[src/rtl/tetris_board.sv]
// Tetris playfield storage (10x20) with two combinational read ports, one write port and a line-clear engine.
// Define TETRIS_BOARD_LINE_CLEAR_EN to build the row scan/collapse FSM; without it a clear request just acknowledges.
module tetris_board #(
    parameter int COLS = 10,
    parameter int ROWS = 20
) (
    input  logic       CLOCK_50,
    input  logic       resetn,
    input  logic [3:0] board_rx,
    input  logic [4:0] board_ry,
    output logic       board_rdata,
    input  logic       board_we,
    input  logic [3:0] board_wx,
    input  logic [4:0] board_wy,
    input  logic       board_wdata,
    input  logic [3:0] vga_rx,
    input  logic [4:0] vga_ry,
    output logic       vga_rdata,
    input  logic       clear_req,
    output logic       clear_busy,
    output logic       clear_done,
    output logic [2:0] lines_cleared,
    output logic [7:0] total_lines
);

    typedef enum logic [1:0] {S_IDLE, S_SCAN, S_SHIFT, S_DONE} state_t;

    state_t          state_q, state_d;
    logic [COLS-1:0] rows_q [ROWS];
    logic [COLS-1:0] rows_d [ROWS];
    logic            clear_done_q, clear_done_d;
    logic [2:0]      lines_q, lines_d;
    logic [7:0]      total_q, total_d;
    logic            wr_in_range;

`ifdef TETRIS_BOARD_LINE_CLEAR_EN
    localparam logic [4:0] LAST_ROW = 5'(ROWS - 1);

    logic [4:0] scan_idx_q, scan_idx_d;
    logic [4:0] shift_idx_q, shift_idx_d;
    logic [2:0] pass_cnt_q, pass_cnt_d;
    logic [8:0] total_sum;
`endif

    // Out-of-range cells read as occupied so they behave as wall and floor.
    assign board_rdata = (32'(board_rx) >= COLS || 32'(board_ry) >= ROWS) ? 1'b1
                                                                          : rows_q[board_ry][board_rx];
    assign vga_rdata   = (32'(vga_rx) >= COLS || 32'(vga_ry) >= ROWS) ? 1'b1
                                                                      : rows_q[vga_ry][vga_rx];

    assign wr_in_range   = (32'(board_wx) < COLS) && (32'(board_wy) < ROWS);
    assign clear_busy    = (state_q != S_IDLE);
    assign clear_done    = clear_done_q;
    assign lines_cleared = lines_q;
    assign total_lines   = total_q;

    always_comb begin
        state_d      = state_q;
        rows_d       = rows_q;
        clear_done_d = 1'b0;
        lines_d      = lines_q;
        total_d      = total_q;
`ifdef TETRIS_BOARD_LINE_CLEAR_EN
        scan_idx_d   = scan_idx_q;
        shift_idx_d  = shift_idx_q;
        pass_cnt_d   = pass_cnt_q;
        total_sum    = {1'b0, total_q} + {6'b0, pass_cnt_q};
`endif

        // Game-logic writes only land while the engine is idle.
        if (board_we && wr_in_range && state_q == S_IDLE) begin
            rows_d[board_wy][board_wx] = board_wdata;
        end

        case (state_q)
            S_IDLE: begin
                if (clear_req) begin
`ifdef TETRIS_BOARD_LINE_CLEAR_EN
                    state_d    = S_SCAN;
                    scan_idx_d = LAST_ROW;
                    pass_cnt_d = 3'd0;
`else
                    state_d      = S_DONE;
                    clear_done_d = 1'b1;
`endif
                end
            end
`ifdef TETRIS_BOARD_LINE_CLEAR_EN
            S_SCAN: begin
                if (&rows_q[scan_idx_q]) begin
                    shift_idx_d = scan_idx_q;
                    state_d     = S_SHIFT;
                end else if (scan_idx_q == 5'd0) begin
                    // Results are registered on entry so they are valid alongside clear_done.
                    state_d      = S_DONE;
                    clear_done_d = 1'b1;
                    lines_d      = pass_cnt_q;
                    total_d      = (total_sum > 9'd255) ? 8'hFF : total_sum[7:0];
                end else begin
                    scan_idx_d = scan_idx_q - 5'd1;
                end
            end
            S_SHIFT: begin
                if (shift_idx_q == 5'd0) begin
                    rows_d[0]  = '0;
                    pass_cnt_d = pass_cnt_q + 3'd1;
                    state_d    = S_SCAN;
                end else begin
                    rows_d[shift_idx_q] = rows_q[shift_idx_q - 5'd1];
                    shift_idx_d         = shift_idx_q - 5'd1;
                end
            end
`endif
            S_DONE:  state_d = S_IDLE;
            default: state_d = S_IDLE;
        endcase
    end

    always_ff @(posedge CLOCK_50) begin
        if (!resetn) begin
            state_q      <= S_IDLE;
            rows_q       <= '{default: '0};
            clear_done_q <= 1'b0;
            lines_q      <= 3'd0;
            total_q      <= 8'd0;
`ifdef TETRIS_BOARD_LINE_CLEAR_EN
            scan_idx_q   <= 5'd0;
            shift_idx_q  <= 5'd0;
            pass_cnt_q   <= 3'd0;
`endif
        end else begin
            state_q      <= state_d;
            rows_q       <= rows_d;
            clear_done_q <= clear_done_d;
            lines_q      <= lines_d;
            total_q      <= total_d;
`ifdef TETRIS_BOARD_LINE_CLEAR_EN
            scan_idx_q   <= scan_idx_d;
            shift_idx_q  <= shift_idx_d;
            pass_cnt_q   <= pass_cnt_d;
`endif
        end
    end

endmodule
[config.mk]
export PLATFORM = asap7
export DESIGN_NAME = tetris_board
export DESIGN_NICKNAME = d
export VERILOG_FILES = /design/src/rtl/tetris_board.sv
export SDC_FILE = /design/constraint.sdc
export NUM_CORES = 1
export LEC_CHECK = 0
export BUFFER_PORTS_ARGS = -buffer_cell BUFx2_ASAP7_75t_R
export CAP_MARGIN = 20
export CORE_MARGIN = 1
export CORE_UTILIZATION = 65
export CORNER = TC
export CTS_CLUSTER_DIAMETER = 5
export DETAILED_ROUTE_END_ITERATION = 12
export GPL_TIMING_DRIVEN = 0
export PLACE_DENSITY = 0.84
export REMOVE_ABC_BUFFERS = 1
export SKIP_CTS_REPAIR_TIMING = 1
export SYNTH_ARGS = -nofsm -noshare
export SYNTH_HDL_FRONTEND = slang
export SYNTH_SLANG_ARGS = --single-unit
[constraint.sdc]
# times in ps, capacitances in fF
create_clock -name CLOCK_50 -period 750 [get_ports CLOCK_50]
set_clock_uncertainty 10 [all_clocks]
set_input_delay 150 -clock CLOCK_50 [delete_from_list [all_inputs] [get_ports CLOCK_50]]
set_output_delay 150 -clock CLOCK_50 [all_outputs]
set_load 2 [all_outputs]
==> results of run 1 <==
layout make-up:
class / instances / area share [%]
multi-input cells: 1240 / 57.7
clock buffers: 54 / 4.07
flip-flops and latches: 202 / 27.7
inverters: 119 / 2.46
repair buffers: 71 / 5.78
well taps: 130 / 1.78
clock inverters: 7 / 0.281
tie cells: 11 / 0.226
registers in the layout, indices dropped and copies added (netlist names):
register,count
rows_q,200
state_q,1
clear_done,1
cells by family (layout without fill, tap and decap cells):
kind of cell	after synthesis	in the layout	share of synthesized area, %
AOI/OAI and AO/OA	487	487	27.7
buffers and inverters	324	251	10.3
DFF	202	202	29.1
other	1	11	0.0216
and+or+nand+nor	753	753	32.9
power breakdown:
| group | internal (mW) | switching (mW) | total [mW] |
|---|---|---|---|
| clock | 0.222 | 0.139 | 0.361 |
| sequential | 0.321 | 0.000328 | 0.321 |
| combinational | 0.0477 | 0.0655 | 0.113 |
metal layers:
| metal | vias to the layer above | wire length (µm) | GRT usage, % |
|---|---|---|---|
| M3 | 1413 | 2420 | 30.6 |
| M4 | 132 | 778 | 4.65 |
| M5 | 0 | 132 | 3.00 |
| M2 | 8684 | 1540 | 33.8 |
| M6 | 0 | 0 | 0 |
| M7 | - | 0 | 0 |
| M1 | 6045 | - | - |
worst min-delay path by stage:
stage                     cells past startpoint         end        from
final                                         1  clear_done  state_q[0]
after global routing                          1  state_q[0]  state_q[0]
after CTS                                     1  clear_done  state_q[0]
after detailed placement                      1  clear_done  state_q[0]
after global placement                        1  clear_done  state_q[0]
after floorplan                               1  clear_done  state_q[0]
layout by cell type (no fill, tap or decap), types with 3 or more instances in the layout:
cell	count
AO21x1_ASAP7_75t_R	75
BUFx16f_ASAP7_75t_R	5
BUFx12_ASAP7_75t_R	3
OAI21x1_ASAP7_75t_R	191
AND4x1_ASAP7_75t_R	6
AND3x1_ASAP7_75t_R	189
BUFx3_ASAP7_75t_R	4
BUFx2_ASAP7_75t_R	33
OR3x1_ASAP7_75t_R	246
AND2x2_ASAP7_75t_R	71
AO222x2_ASAP7_75t_R	9
DFFHQNx1_ASAP7_75t_R	202
INVx5_ASAP7_75t_R	3
AO221x1_ASAP7_75t_R	8
BUFx10_ASAP7_75t_R	19
AOI211x1_ASAP7_75t_R	6
OA211x2_ASAP7_75t_R	156
INVx3_ASAP7_75t_R	4
BUFx4f_ASAP7_75t_R	8
TIELOx1_ASAP7_75t_R	11
OA21x2_ASAP7_75t_R	23
AO33x2_ASAP7_75t_R	3
NAND2x1_ASAP7_75t_R	168
OR2x2_ASAP7_75t_R	15
OA22x2_ASAP7_75t_R	3
NOR2x1_ASAP7_75t_R	18
OR4x1_ASAP7_75t_R	15
INVx1_ASAP7_75t_R	117
BUFx24_ASAP7_75t_R	9
OA33x2_ASAP7_75t_R	4
BUFx8_ASAP7_75t_R	30
BUFx4_ASAP7_75t_R	5
AOI22x1_ASAP7_75t_R	4
AND3x2_ASAP7_75t_R	20
BUFx6f_ASAP7_75t_R	6
worst reg2reg max path, stage delays in order (launching register included):
cell                  delay (ps)
DFFHQNx1_ASAP7_75t_R          57
INVx1_ASAP7_75t_R             15
OR3x2_ASAP7_75t_R             44
OR2x2_ASAP7_75t_R             33
OR3x1_ASAP7_75t_R             38
OR3x1_ASAP7_75t_R            100
OAI21x1_ASAP7_75t_R           38
AND3x2_ASAP7_75t_R            32
through the flow:
step / std cells / util (%) / total power [mW] / hold slack (ps) / worst slack [ps]
2_1_floorplan: 1572 / - / 0.391 / 48.2 / 82.0
6_report: 1834 / 68.8 / 0.796 / 50.1 / 10.3
4_1_cts: 1834 / 68.8 / 0.791 / 50.1 / 43.9
3_3_place_gp: 1737 / 62.7 / 0.436 / 49.5 / -356
3_5_place_dp: 1773 / 65.8 / 0.442 / 49.8 / 47.1
5_1_grt: 1834 / 68.8 / 0.809 / 52.4 / 18.6
==> impl_summary.log, run 1 <==
[metrics] number of iterations in the first detailed-routing pass: 5
[metrics] die span in x: 19.7 µm
[metrics] Cells after Synth: 1,767
[metrics] total gr overflow: 0
[metrics] pin count of the biggest net entering global routing: approximately 80
[metrics] P per Cell Area: between 3000 and 4000 mW/mm²
[metrics] logic depth of the worst register-to-register path: 7
[metrics] average via count per standard cell: 8.87
[metrics] vias in the first global route: 14,000
[metrics] worst min-delay path category: reg -> reg
[metrics] area of placed instances: 203 µm²
[metrics] Critical Path Max Stage Delay: 69 ps
[metrics] number of buffer cells added on primary ports: 35
[metrics] DRC violation count after routing: 0
[metrics] number of distinct library cell variants in the gate-level netlist after synthesis: 32
[metrics] filler cell count: 1,559
[metrics] dominant cell by count in the synthesized netlist: OR3x1_ASAP7_75t_R
[metrics] CP startpoint kind: primary input
[metrics] maximum vdd ir drop: 0.00135 V
[metrics] worst-path cell with the longest stage delay: INVx2_ASAP7_75t_R
[metrics] number of synthesis warnings: 1
[metrics] area enclosed by the die boundary: 386 µm²
[metrics] Design Area, Final: 213 µm²
[metrics] list of cells traversed by the critical path: BUFx3 > BUFx24 > INVx2 > BUFx16f > AO21x1 > AO222x2 > AOI211x1 > OR5x1 > AO33x2 > OA31x2 > BUFx2
[metrics] worst reg2reg startpoint: state_q[0]
[metrics] Slew @ Worst Pin: 234 ps
[metrics] Hold Vio Cnt, Final: 0
[metrics] Seq/Total Area, Yosys: between 20% and 30%
[metrics] mapped cell area: 203 µm²
[metrics] relative slew slack: 26.9%
[metrics] Layout Area Growth over Synthesis: 4.95%
[metrics] ranking of synthesized cells by instance count: OR3x1_ASAP7_75t_R, DFFHQNx1_ASAP7_75t_R, OAI21x1_ASAP7_75t_R
[metrics] fraction of registers with async set/reset: 0%
[metrics] Final Max Tran Viols: 0
[metrics] maximum fanout along the worst path: 49
[metrics] R2R Path End: rows_q[119]
[metrics] setup_tns: 0 ps
[metrics] RSZ-0062 raised after global routing: no
[metrics] total vias in the final route: 16,300
[metrics] CTS buffer count: 34
[metrics] synthesized flop and latch total: 202
[metrics] final estimated routing congestion in global placement: 0.634
[metrics] count of cell instances traversed by the critical path: 11
[metrics] setup violation total in the final timing report: 0
[metrics] Iter 0 DRT Violations: 667
[metrics] source-to-sink clock delay at the later pin of the worst-skew pair: 95 ps
[metrics] Site Rows: 65
[metrics] post-detail-place hpwl: 3230 µm
[metrics] Arr. time, crit path: 580 ps
[metrics] number of antenna diodes: 0
[metrics] number of clock sinks: 202
[metrics] r2r setup slk: 365 ps
[metrics] worst setup path endpoint: vga_rdata
[metrics] die boundary height: 19.7 µm
[metrics] startpoint of the most critical setup path: vga_ry[0]
[metrics] register area: between 50 and 60 µm²
[metrics] part of the cycle the worst path needs: 98.6%
[metrics] Worst Path Required: approximately 590 ps
[metrics] status: finished clean
[metrics] Min Clock Period, post-route: 740 ps
[metrics] maximum clock frequency: 1350 MHz
[metrics] CTS tree: done
[metrics] Static Leakage: 199 nW
[metrics] family of cells with the greatest summed delay on the critical path: buffers and inverters
[metrics] most common flop cell mapped by yosys: DFFHQNx1_ASAP7_75t_R
[metrics] Crit. End Element: output port
[metrics] count of nets after finishing: about 1,700
[metrics] Yosys top cell by area: DFFHQNx1_ASAP7_75t_R
[metrics] initial core utilization: about two thirds
[metrics] routed wire length: 4880 µm
[metrics] average footprint of a synthesized cell: between 0.1 and 0.15 µm²
[metrics] placeable core region: 309 µm²
[metrics] CTS max path bufs: 3
[metrics] proportion of layout cells with a drive suffix above 1: 25.9%
[metrics] Worst-path clk slew: 15 ps
[metrics] type of the setup path with the least slack: in -> out
[metrics] Clock H-tree levels: 2
[metrics] Multi-input gate area: 123 µm²
[metrics] buffers plus inverters on the worst setup path: 5
[metrics] max_cap viols: 0
[metrics] Yosys top cell area share: 29.1%
[metrics] cell types occupying the most area after synthesis: DFFHQNx1_ASAP7_75t_R, OAI21x1_ASAP7_75t_R, OR3x1_ASAP7_75t_R
[metrics] count of antenna-violating nets left after detailed routing: 0
[metrics] root buffer cell: BUFx4_ASAP7_75t_R
[metrics] top-level port count: 47
[metrics] total global routing track utilization: 14.8%
[metrics] Wirelength per Cell: 2.66 µm
[metrics] wire length of the first global-routing pass: 7360 µm
Power figures use the tool's default switching activity.
==> run 2, diff against run 1 <==
--- a/config.mk
+++ b/config.mk
@@ -6,14 +6,13 @@
 export NUM_CORES = 1
 export LEC_CHECK = 0
 export BUFFER_PORTS_ARGS = -buffer_cell BUFx2_ASAP7_75t_R
-export CAP_MARGIN = 20
 export CORE_MARGIN = 1
-export CORE_UTILIZATION = 65
+export CORE_UTILIZATION = 40
 export CORNER = TC
 export CTS_CLUSTER_DIAMETER = 5
 export DETAILED_ROUTE_END_ITERATION = 12
 export GPL_TIMING_DRIVEN = 0
-export PLACE_DENSITY = 0.84
+export PLACE_DENSITY = 0.57
 export REMOVE_ABC_BUFFERS = 1
 export SKIP_CTS_REPAIR_TIMING = 1
 export SYNTH_ARGS = -nofsm -noshare
==> run 2 against run 1 <==
Largest power group unchanged. Register-to-register slack lost 3 ps. Non-clock buffer count grew 2. Final cell count grew 2.7%. Critical path type unchanged. Via count shrank 1.7%. Sequential share of layout area shrank 1.3 points. Setup slack lost 1.2 ps. Critical path depth shrank 1. Power grew 40%. Die area grew 55%.
==> impl_summary.log, run 2 (same netlist as run 1, synthesis figures left out) <==
[metrics] status: finished clean
[metrics] CTS buffer count: 40
[metrics] final estimated routing congestion in global placement: 0.570
[metrics] CTS tree: done
[metrics] wire length of the first global-routing pass: between 7000 and 8000 µm
[metrics] buffers plus inverters on the worst setup path: 4
[metrics] area enclosed by the die boundary: 601 µm²
[metrics] die span in x: 24.5 µm
[metrics] proportion of layout cells with a drive suffix above 1: between 20% and 30%
[metrics] Layout Area Growth over Synthesis: 10.1%
[metrics] CP startpoint kind: primary input
[metrics] setup violation total in the final timing report: 0
[metrics] vias in the first global route: approximately 13,000
[metrics] Iter 0 DRT Violations: approximately 340
[metrics] overall power of the completed layout: roughly 1.1 mW
[metrics] die boundary height: 24.5 µm
[metrics] Min Clock Period, post-route: 741 ps
[metrics] crit path setup slack, layout: approximately 9.1 ps
[metrics] placeable core region: 503 µm²
[metrics] max_cap viols: 0
[metrics] list of cells traversed by the critical path: BUFx3 > BUFx16f > INVx1 > AND2x2 > AO222x2 > AOI211x1 > OR5x1 > AO33x2 > OA31x2 > BUFx2
[metrics] type of the setup path with the least slack: in -> out
[metrics] DRC violation count after routing: 0
[metrics] Final Max Tran Viols: 0
[metrics] Site Rows: 83
[metrics] count of antenna-violating nets left after detailed routing: 0
[metrics] Most flops, register: rows_q
[metrics] worst-path cell with the longest stage delay: INVx1_ASAP7_75t_R
[metrics] worst min-delay path category: reg -> reg
[metrics] average via count per standard cell: 8.49
[metrics] Arr. time, crit path: 581 ps
[metrics] top-level port count: 47
[metrics] P per Cell Area: approximately 5000 mW/mm²
[metrics] leading cell types in the layout, fill and taps excluded: OR3x1_ASAP7_75t_R, DFFHQNx1_ASAP7_75t_R, OAI21x1_ASAP7_75t_R, AND3x1_ASAP7_75t_R, NAND2x1_ASAP7_75t_R
[metrics] source-to-sink clock delay at the later pin of the worst-skew pair: roughly 91 ps
[metrics] number of antenna diodes: 0
[metrics] number of clock sinks: 202
[metrics] total gr overflow: 0
[metrics] post-detail-place hpwl: about 3500 µm
[metrics] family of cells with the greatest summed delay on the critical path: buffers and inverters
[metrics] maximum vdd ir drop: 0.00222 V
[metrics] core utilization of the finished layout: ~44%
[metrics] maximum fanout along the worst path: 39
[metrics] root buffer cell: BUFx8_ASAP7_75t_R
[metrics] Worst Hold Slack: 46.7 ps
[metrics] RSZ-0062 raised after global routing: no
[metrics] leading cell type in the layout, fill and taps excluded: OR3x1_ASAP7_75t_R
[metrics] pin count of the biggest net entering global routing: 79
[metrics] r2r setup slk: 363 ps
[metrics] Hold Vio Cnt, Final: 0
[metrics] relative slew slack: around a quarter
[metrics] Crit. End Element: output port
[metrics] number of iterations in the first detailed-routing pass: 4
[metrics] routed wire length: approximately 5400 µm
[metrics] part of the cycle the worst path needs: 98.8%
[metrics] fin cells: 1,884
[metrics] Place WS: 15.2 ps
[metrics] Critical Path Max Stage Delay: around 63 ps
[metrics] total global routing track utilization: 10.6%
[metrics] maximum clock frequency: 1350 MHz
[metrics] Wirelength per Cell: around 2.9 µm
[metrics] Worst-path clk slew: 10 ps
[metrics] initial core utilization: 40.3%
[metrics] Worst Path Required: about 590 ps
[metrics] number of buffer cells added on primary ports: 35
[metrics] total vias in the final route: 16,000
[metrics] Static Leakage: 216 nW
[metrics] Largest register FFs: 200
[metrics] CTS max path bufs: 3
[metrics] cell count after placement: 1,811
[metrics] count of nets after finishing: 1,719
[metrics] Slew @ Worst Pin: approximately 240 ps
[metrics] Clock H-tree levels: 2
[run 2: cell types whose count changed in the layout (fill, tap and decap cells not counted), sizes merged]
| cell | delta |
|---|---|
| BUF | +12 |
| INV | +2 |
[run 2: path summary, 6_finish.rpt]
kind,end,depth (start not counted),from
setup / recovery,vga_rdata,10,vga_ry[1]
hold / removal,clear_done,1,state_q[0]
setup reg to reg,rows_q[114],7,state_q[0]
hold reg to reg,clear_done,1,state_q[0]
[run 2: layout make-up]
cell class,count,area [µm²]
Fill cell,2450,280
Multi-Input combinational cell,1240,123
Sequential cell,202,58.9
Clock buffer,64,17.1
Timing Repair Buffer,73,12.8
Inverter,119,5.25
Tap cell,166,4.84
Clock inverter,9,0.860
Tie cell,11,0.481
[run 2: worst reg2reg max path, delay by kind of cell (launching register included)]
family | cells | stage delay (ps)
simple gates | 5 | 249
flops | 1 | 56
compound gates | 1 | 40
buf+inv | 1 | 14
[run 2: where the power goes]
group	internal [mW]	switching, mW
Sequential	0.324	0.000330
Clock	0.482	0.193
Combinational	0.0481	0.0668
Total	0.853	0.260
[run 2: metrics by stage]
step           cell area [µm²]  TNS [ps]
5_1_grt                    223         0
4_1_cts                    223         0
6_report                   223         0
3_5_place_dp               205         0
3_3_place_gp               195      -765
2_1_floorplan              187         0
[run 2: metal layers]
layer / vias up / GRT usage, % / wire (µm)
M1: 6067 / - / -
M5: 0 / 1.74 / 116
M3: 854 / 21.4 / 2610
M6: 0 / 0 / 0
M7: - / 0 / 0
M2: 8980 / 25.7 / 2140
M4: 102 / 2.96 / 514
==> run 3, diff against run 2 <==
--- a/config.mk
+++ b/config.mk
@@ -7,12 +7,12 @@
 export LEC_CHECK = 0
 export BUFFER_PORTS_ARGS = -buffer_cell BUFx2_ASAP7_75t_R
 export CORE_MARGIN = 1
-export CORE_UTILIZATION = 40
+export CORE_UTILIZATION = 55
 export CORNER = TC
 export CTS_CLUSTER_DIAMETER = 5
 export DETAILED_ROUTE_END_ITERATION = 12
 export GPL_TIMING_DRIVEN = 0
-export PLACE_DENSITY = 0.57
+export PLACE_DENSITY = 0.73
 export REMOVE_ABC_BUFFERS = 1
 export SKIP_CTS_REPAIR_TIMING = 1
 export SYNTH_ARGS = -nofsm -noshare
==> run 3 against run 2 <==
The flow now finishes with violations (negative setup slack). Wire length shrank 6.8%. Power shrank 25%. Sequential power is essentially flat.
==> impl_summary.log, run 3 (same netlist as run 1, synthesis figures left out) <==
[metrics] list of cells traversed by the critical path: BUFx3 > BUFx24 > INVx2 > BUFx16f > OA211x2 > OR3x1 > AND3x1 > OR5x1 > AO33x2 > OA31x2 > BUFx2
[metrics] leading cell type in the layout, fill and taps excluded: OR3x1_ASAP7_75t_R
[metrics] end point of the most critical hold path: clear_done
[metrics] worst hold path startpoint: state_q[0]
[metrics] Min Clock Period, post-route: 752 ps
[metrics] Layout Area Growth over Synthesis: 6.18%
[metrics] relative slew slack: 27.9%
[metrics] R2R Path End: rows_q[111]
[metrics] number of iterations in the first detailed-routing pass: 4
[metrics] fin cells: 1,849
[metrics] Iter 0 DRT Violations: 492
[metrics] vias in the first global route: 13,700
[metrics] CTS buffer count: 37
[metrics] Worst Path Required: 590 ps
[metrics] Hold Vio Cnt, Final: 0
[metrics] RSZ-0062 raised after global routing: no
[metrics] wire length of the first global-routing pass: 7450 µm
[metrics] Switching Share: approximately 25%
[metrics] violations in the final reports: negative setup slack
[metrics] worst-path cell with the longest stage delay: INVx2_ASAP7_75t_R
[metrics] worst reg2reg startpoint: state_q[0]
[metrics] Logic pwr share: 13.7%
[metrics] Largest register FFs: 200
[metrics] max_cap viols: 0
[metrics] setup violation total in the final timing report: 2
[metrics] Critical Path Max Stage Delay: 57 ps
[metrics] Most flops, register: rows_q
[metrics] Slew @ Worst Pin: 231 ps
[metrics] total gr overflow: 0
[metrics] average via count per standard cell: 8.71
[metrics] initial core utilization: 56.1%
[metrics] maximum fanout along the worst path: 45
[metrics] part of the cycle the worst path needs: 100%
[metrics] CTS tree: done
[metrics] maximum clock frequency: between 1000 and 1500 MHz
[metrics] count of nets after finishing: 1,715
[metrics] CTS max path bufs: 3
[metrics] proportion of layout cells with a drive suffix above 1: a little over a quarter
[metrics] CP startpoint kind: primary input
[metrics] design internal power: 0.633 mW
[metrics] area enclosed by the die boundary: 449 µm²
[metrics] Final Max Tran Viols: 0
[metrics] source-to-sink clock delay at the later pin of the worst-skew pair: 98 ps
[metrics] pin count of the biggest net entering global routing: 84
[metrics] Net Sw Power: 0.207 mW
[metrics] number of instances on the worst hold path: 1
[metrics] Worst-path clk slew: 13 ps
[metrics] Clk network pwr share: 48.0%
[metrics] post-detail-place hpwl: ~3300 µm
[metrics] logic depth of the worst register-to-register path: 7
[metrics] filler cell count: 1,892
[metrics] count of antenna-violating nets left after detailed routing: 0
[metrics] worst min-delay path category: reg -> reg
[metrics] part of the power in registers: 38.3%
[metrics] root buffer cell: BUFx4_ASAP7_75t_R
[metrics] r2r setup slk: 368 ps
[metrics] overall power of the completed layout: 0.840 mW
[metrics] number of buffer cells added on primary ports: 35
[metrics] family of cells with the greatest summed delay on the critical path: buffers and inverters
[metrics] die boundary height: around 21 µm
[metrics] number of antenna diodes: 0
[metrics] status: finished with violations
[metrics] Clock H-tree levels: 2
[metrics] Arr. time, crit path: 592 ps
[metrics] P per Cell Area: 3900 mW/mm²
[metrics] placeable core region: between 300 and 400 µm²
[metrics] type of the setup path with the least slack: in -> out
[metrics] Wirelength per Cell: 2.72 µm
[metrics] maximum vdd ir drop: 0.00144 V
[metrics] number of clock sinks: 202
[metrics] routed wire length: 5020 µm
[metrics] count of cell instances traversed by the critical path: 11
[metrics] leading cell types in the layout, fill and taps excluded: OR3x1_ASAP7_75t_R, DFFHQNx1_ASAP7_75t_R, OAI21x1_ASAP7_75t_R, AND3x1_ASAP7_75t_R, NAND2x1_ASAP7_75t_R
[metrics] buffers plus inverters on the worst setup path: 5
[metrics] cell count after placement: 1,784
[metrics] total vias in the final route: between 15,000 and 20,000
[metrics] top-level port count: 47
[metrics] Static Leakage: about 200 nW
[metrics] DRC violation count after routing: 0
[metrics] Crit. End Element: output port
[metrics] final estimated routing congestion in global placement: about 0.60
[metrics] Site Rows: 70
[metrics] crit path setup slack, layout: -2.15 ps
[metrics] total global routing track utilization: 13.0%
[metrics] die span in x: 21.2 µm
run 3: metrics by stage:
stage               hold WS (ps)  utilization, %  TNS, ps  instance area [µm²]  setup slack (ps)
finish                      50.0            59.6    -2.37                  215             -2.15
CTS                         50.1            59.6        0                  215              22.0
detailed placement          49.8            56.6        0                  205              26.3
floorplan                   48.2               -        0                  187              82.0
global route                50.8            59.6        0                  215             0.284
global placement            49.2            53.7     -719                  194              -376
run 3: power by group through the flow:
stage | Sequential (mW) | Combinational, mW | Clock (mW)
floorplan | 0.331 | 0.0597 | 0
global placement | 0.331 | 0.106 | 0
detailed placement | 0.331 | 0.113 | 0
CTS | 0.322 | 0.114 | 0.405
global route | 0.322 | 0.119 | 0.417
finish | 0.322 | 0.115 | 0.403
run 3: layer usage:
metal  vias to the layer above  GRT usage, %  wire length [µm]
M1                        6054             -                 -
M2                        8707          29.2              1730
M3                        1211          26.8              2490
M4                         140          4.90               676
M5                           0          2.47               127
M6                           0             0                 0
M7                           -             0                 0
run 3: how the worst max path moves through the flow:
stage                      from           to  slack [ps]
finish                vga_ry[0]    vga_rdata          -2
global route        board_ry[0]  board_rdata         0.3
CTS                   vga_ry[0]    vga_rdata          22
detailed placement    vga_ry[0]    vga_rdata          26
global placement      vga_ry[0]    vga_rdata        -376
floorplan             vga_ry[0]    vga_rdata          82
run 3: cell type report:
| class | count | area, µm² | area share [%] |
|---|---|---|---|
| Tap cell | 140 | 4.08 | 1.90 |
| Timing Repair Buffer | 72 | 13.2 | 6.13 |
| Sequential cell | 202 | 58.9 | 27.4 |
| Multi-Input combinational cell | 1240 | 123 | 57.0 |
| Tie cell | 11 | 0.481 | 0.224 |
| Clock buffer | 59 | 10.0 | 4.66 |
| Inverter | 119 | 5.23 | 2.43 |
| Clock inverter | 6 | 0.510 | 0.237 |
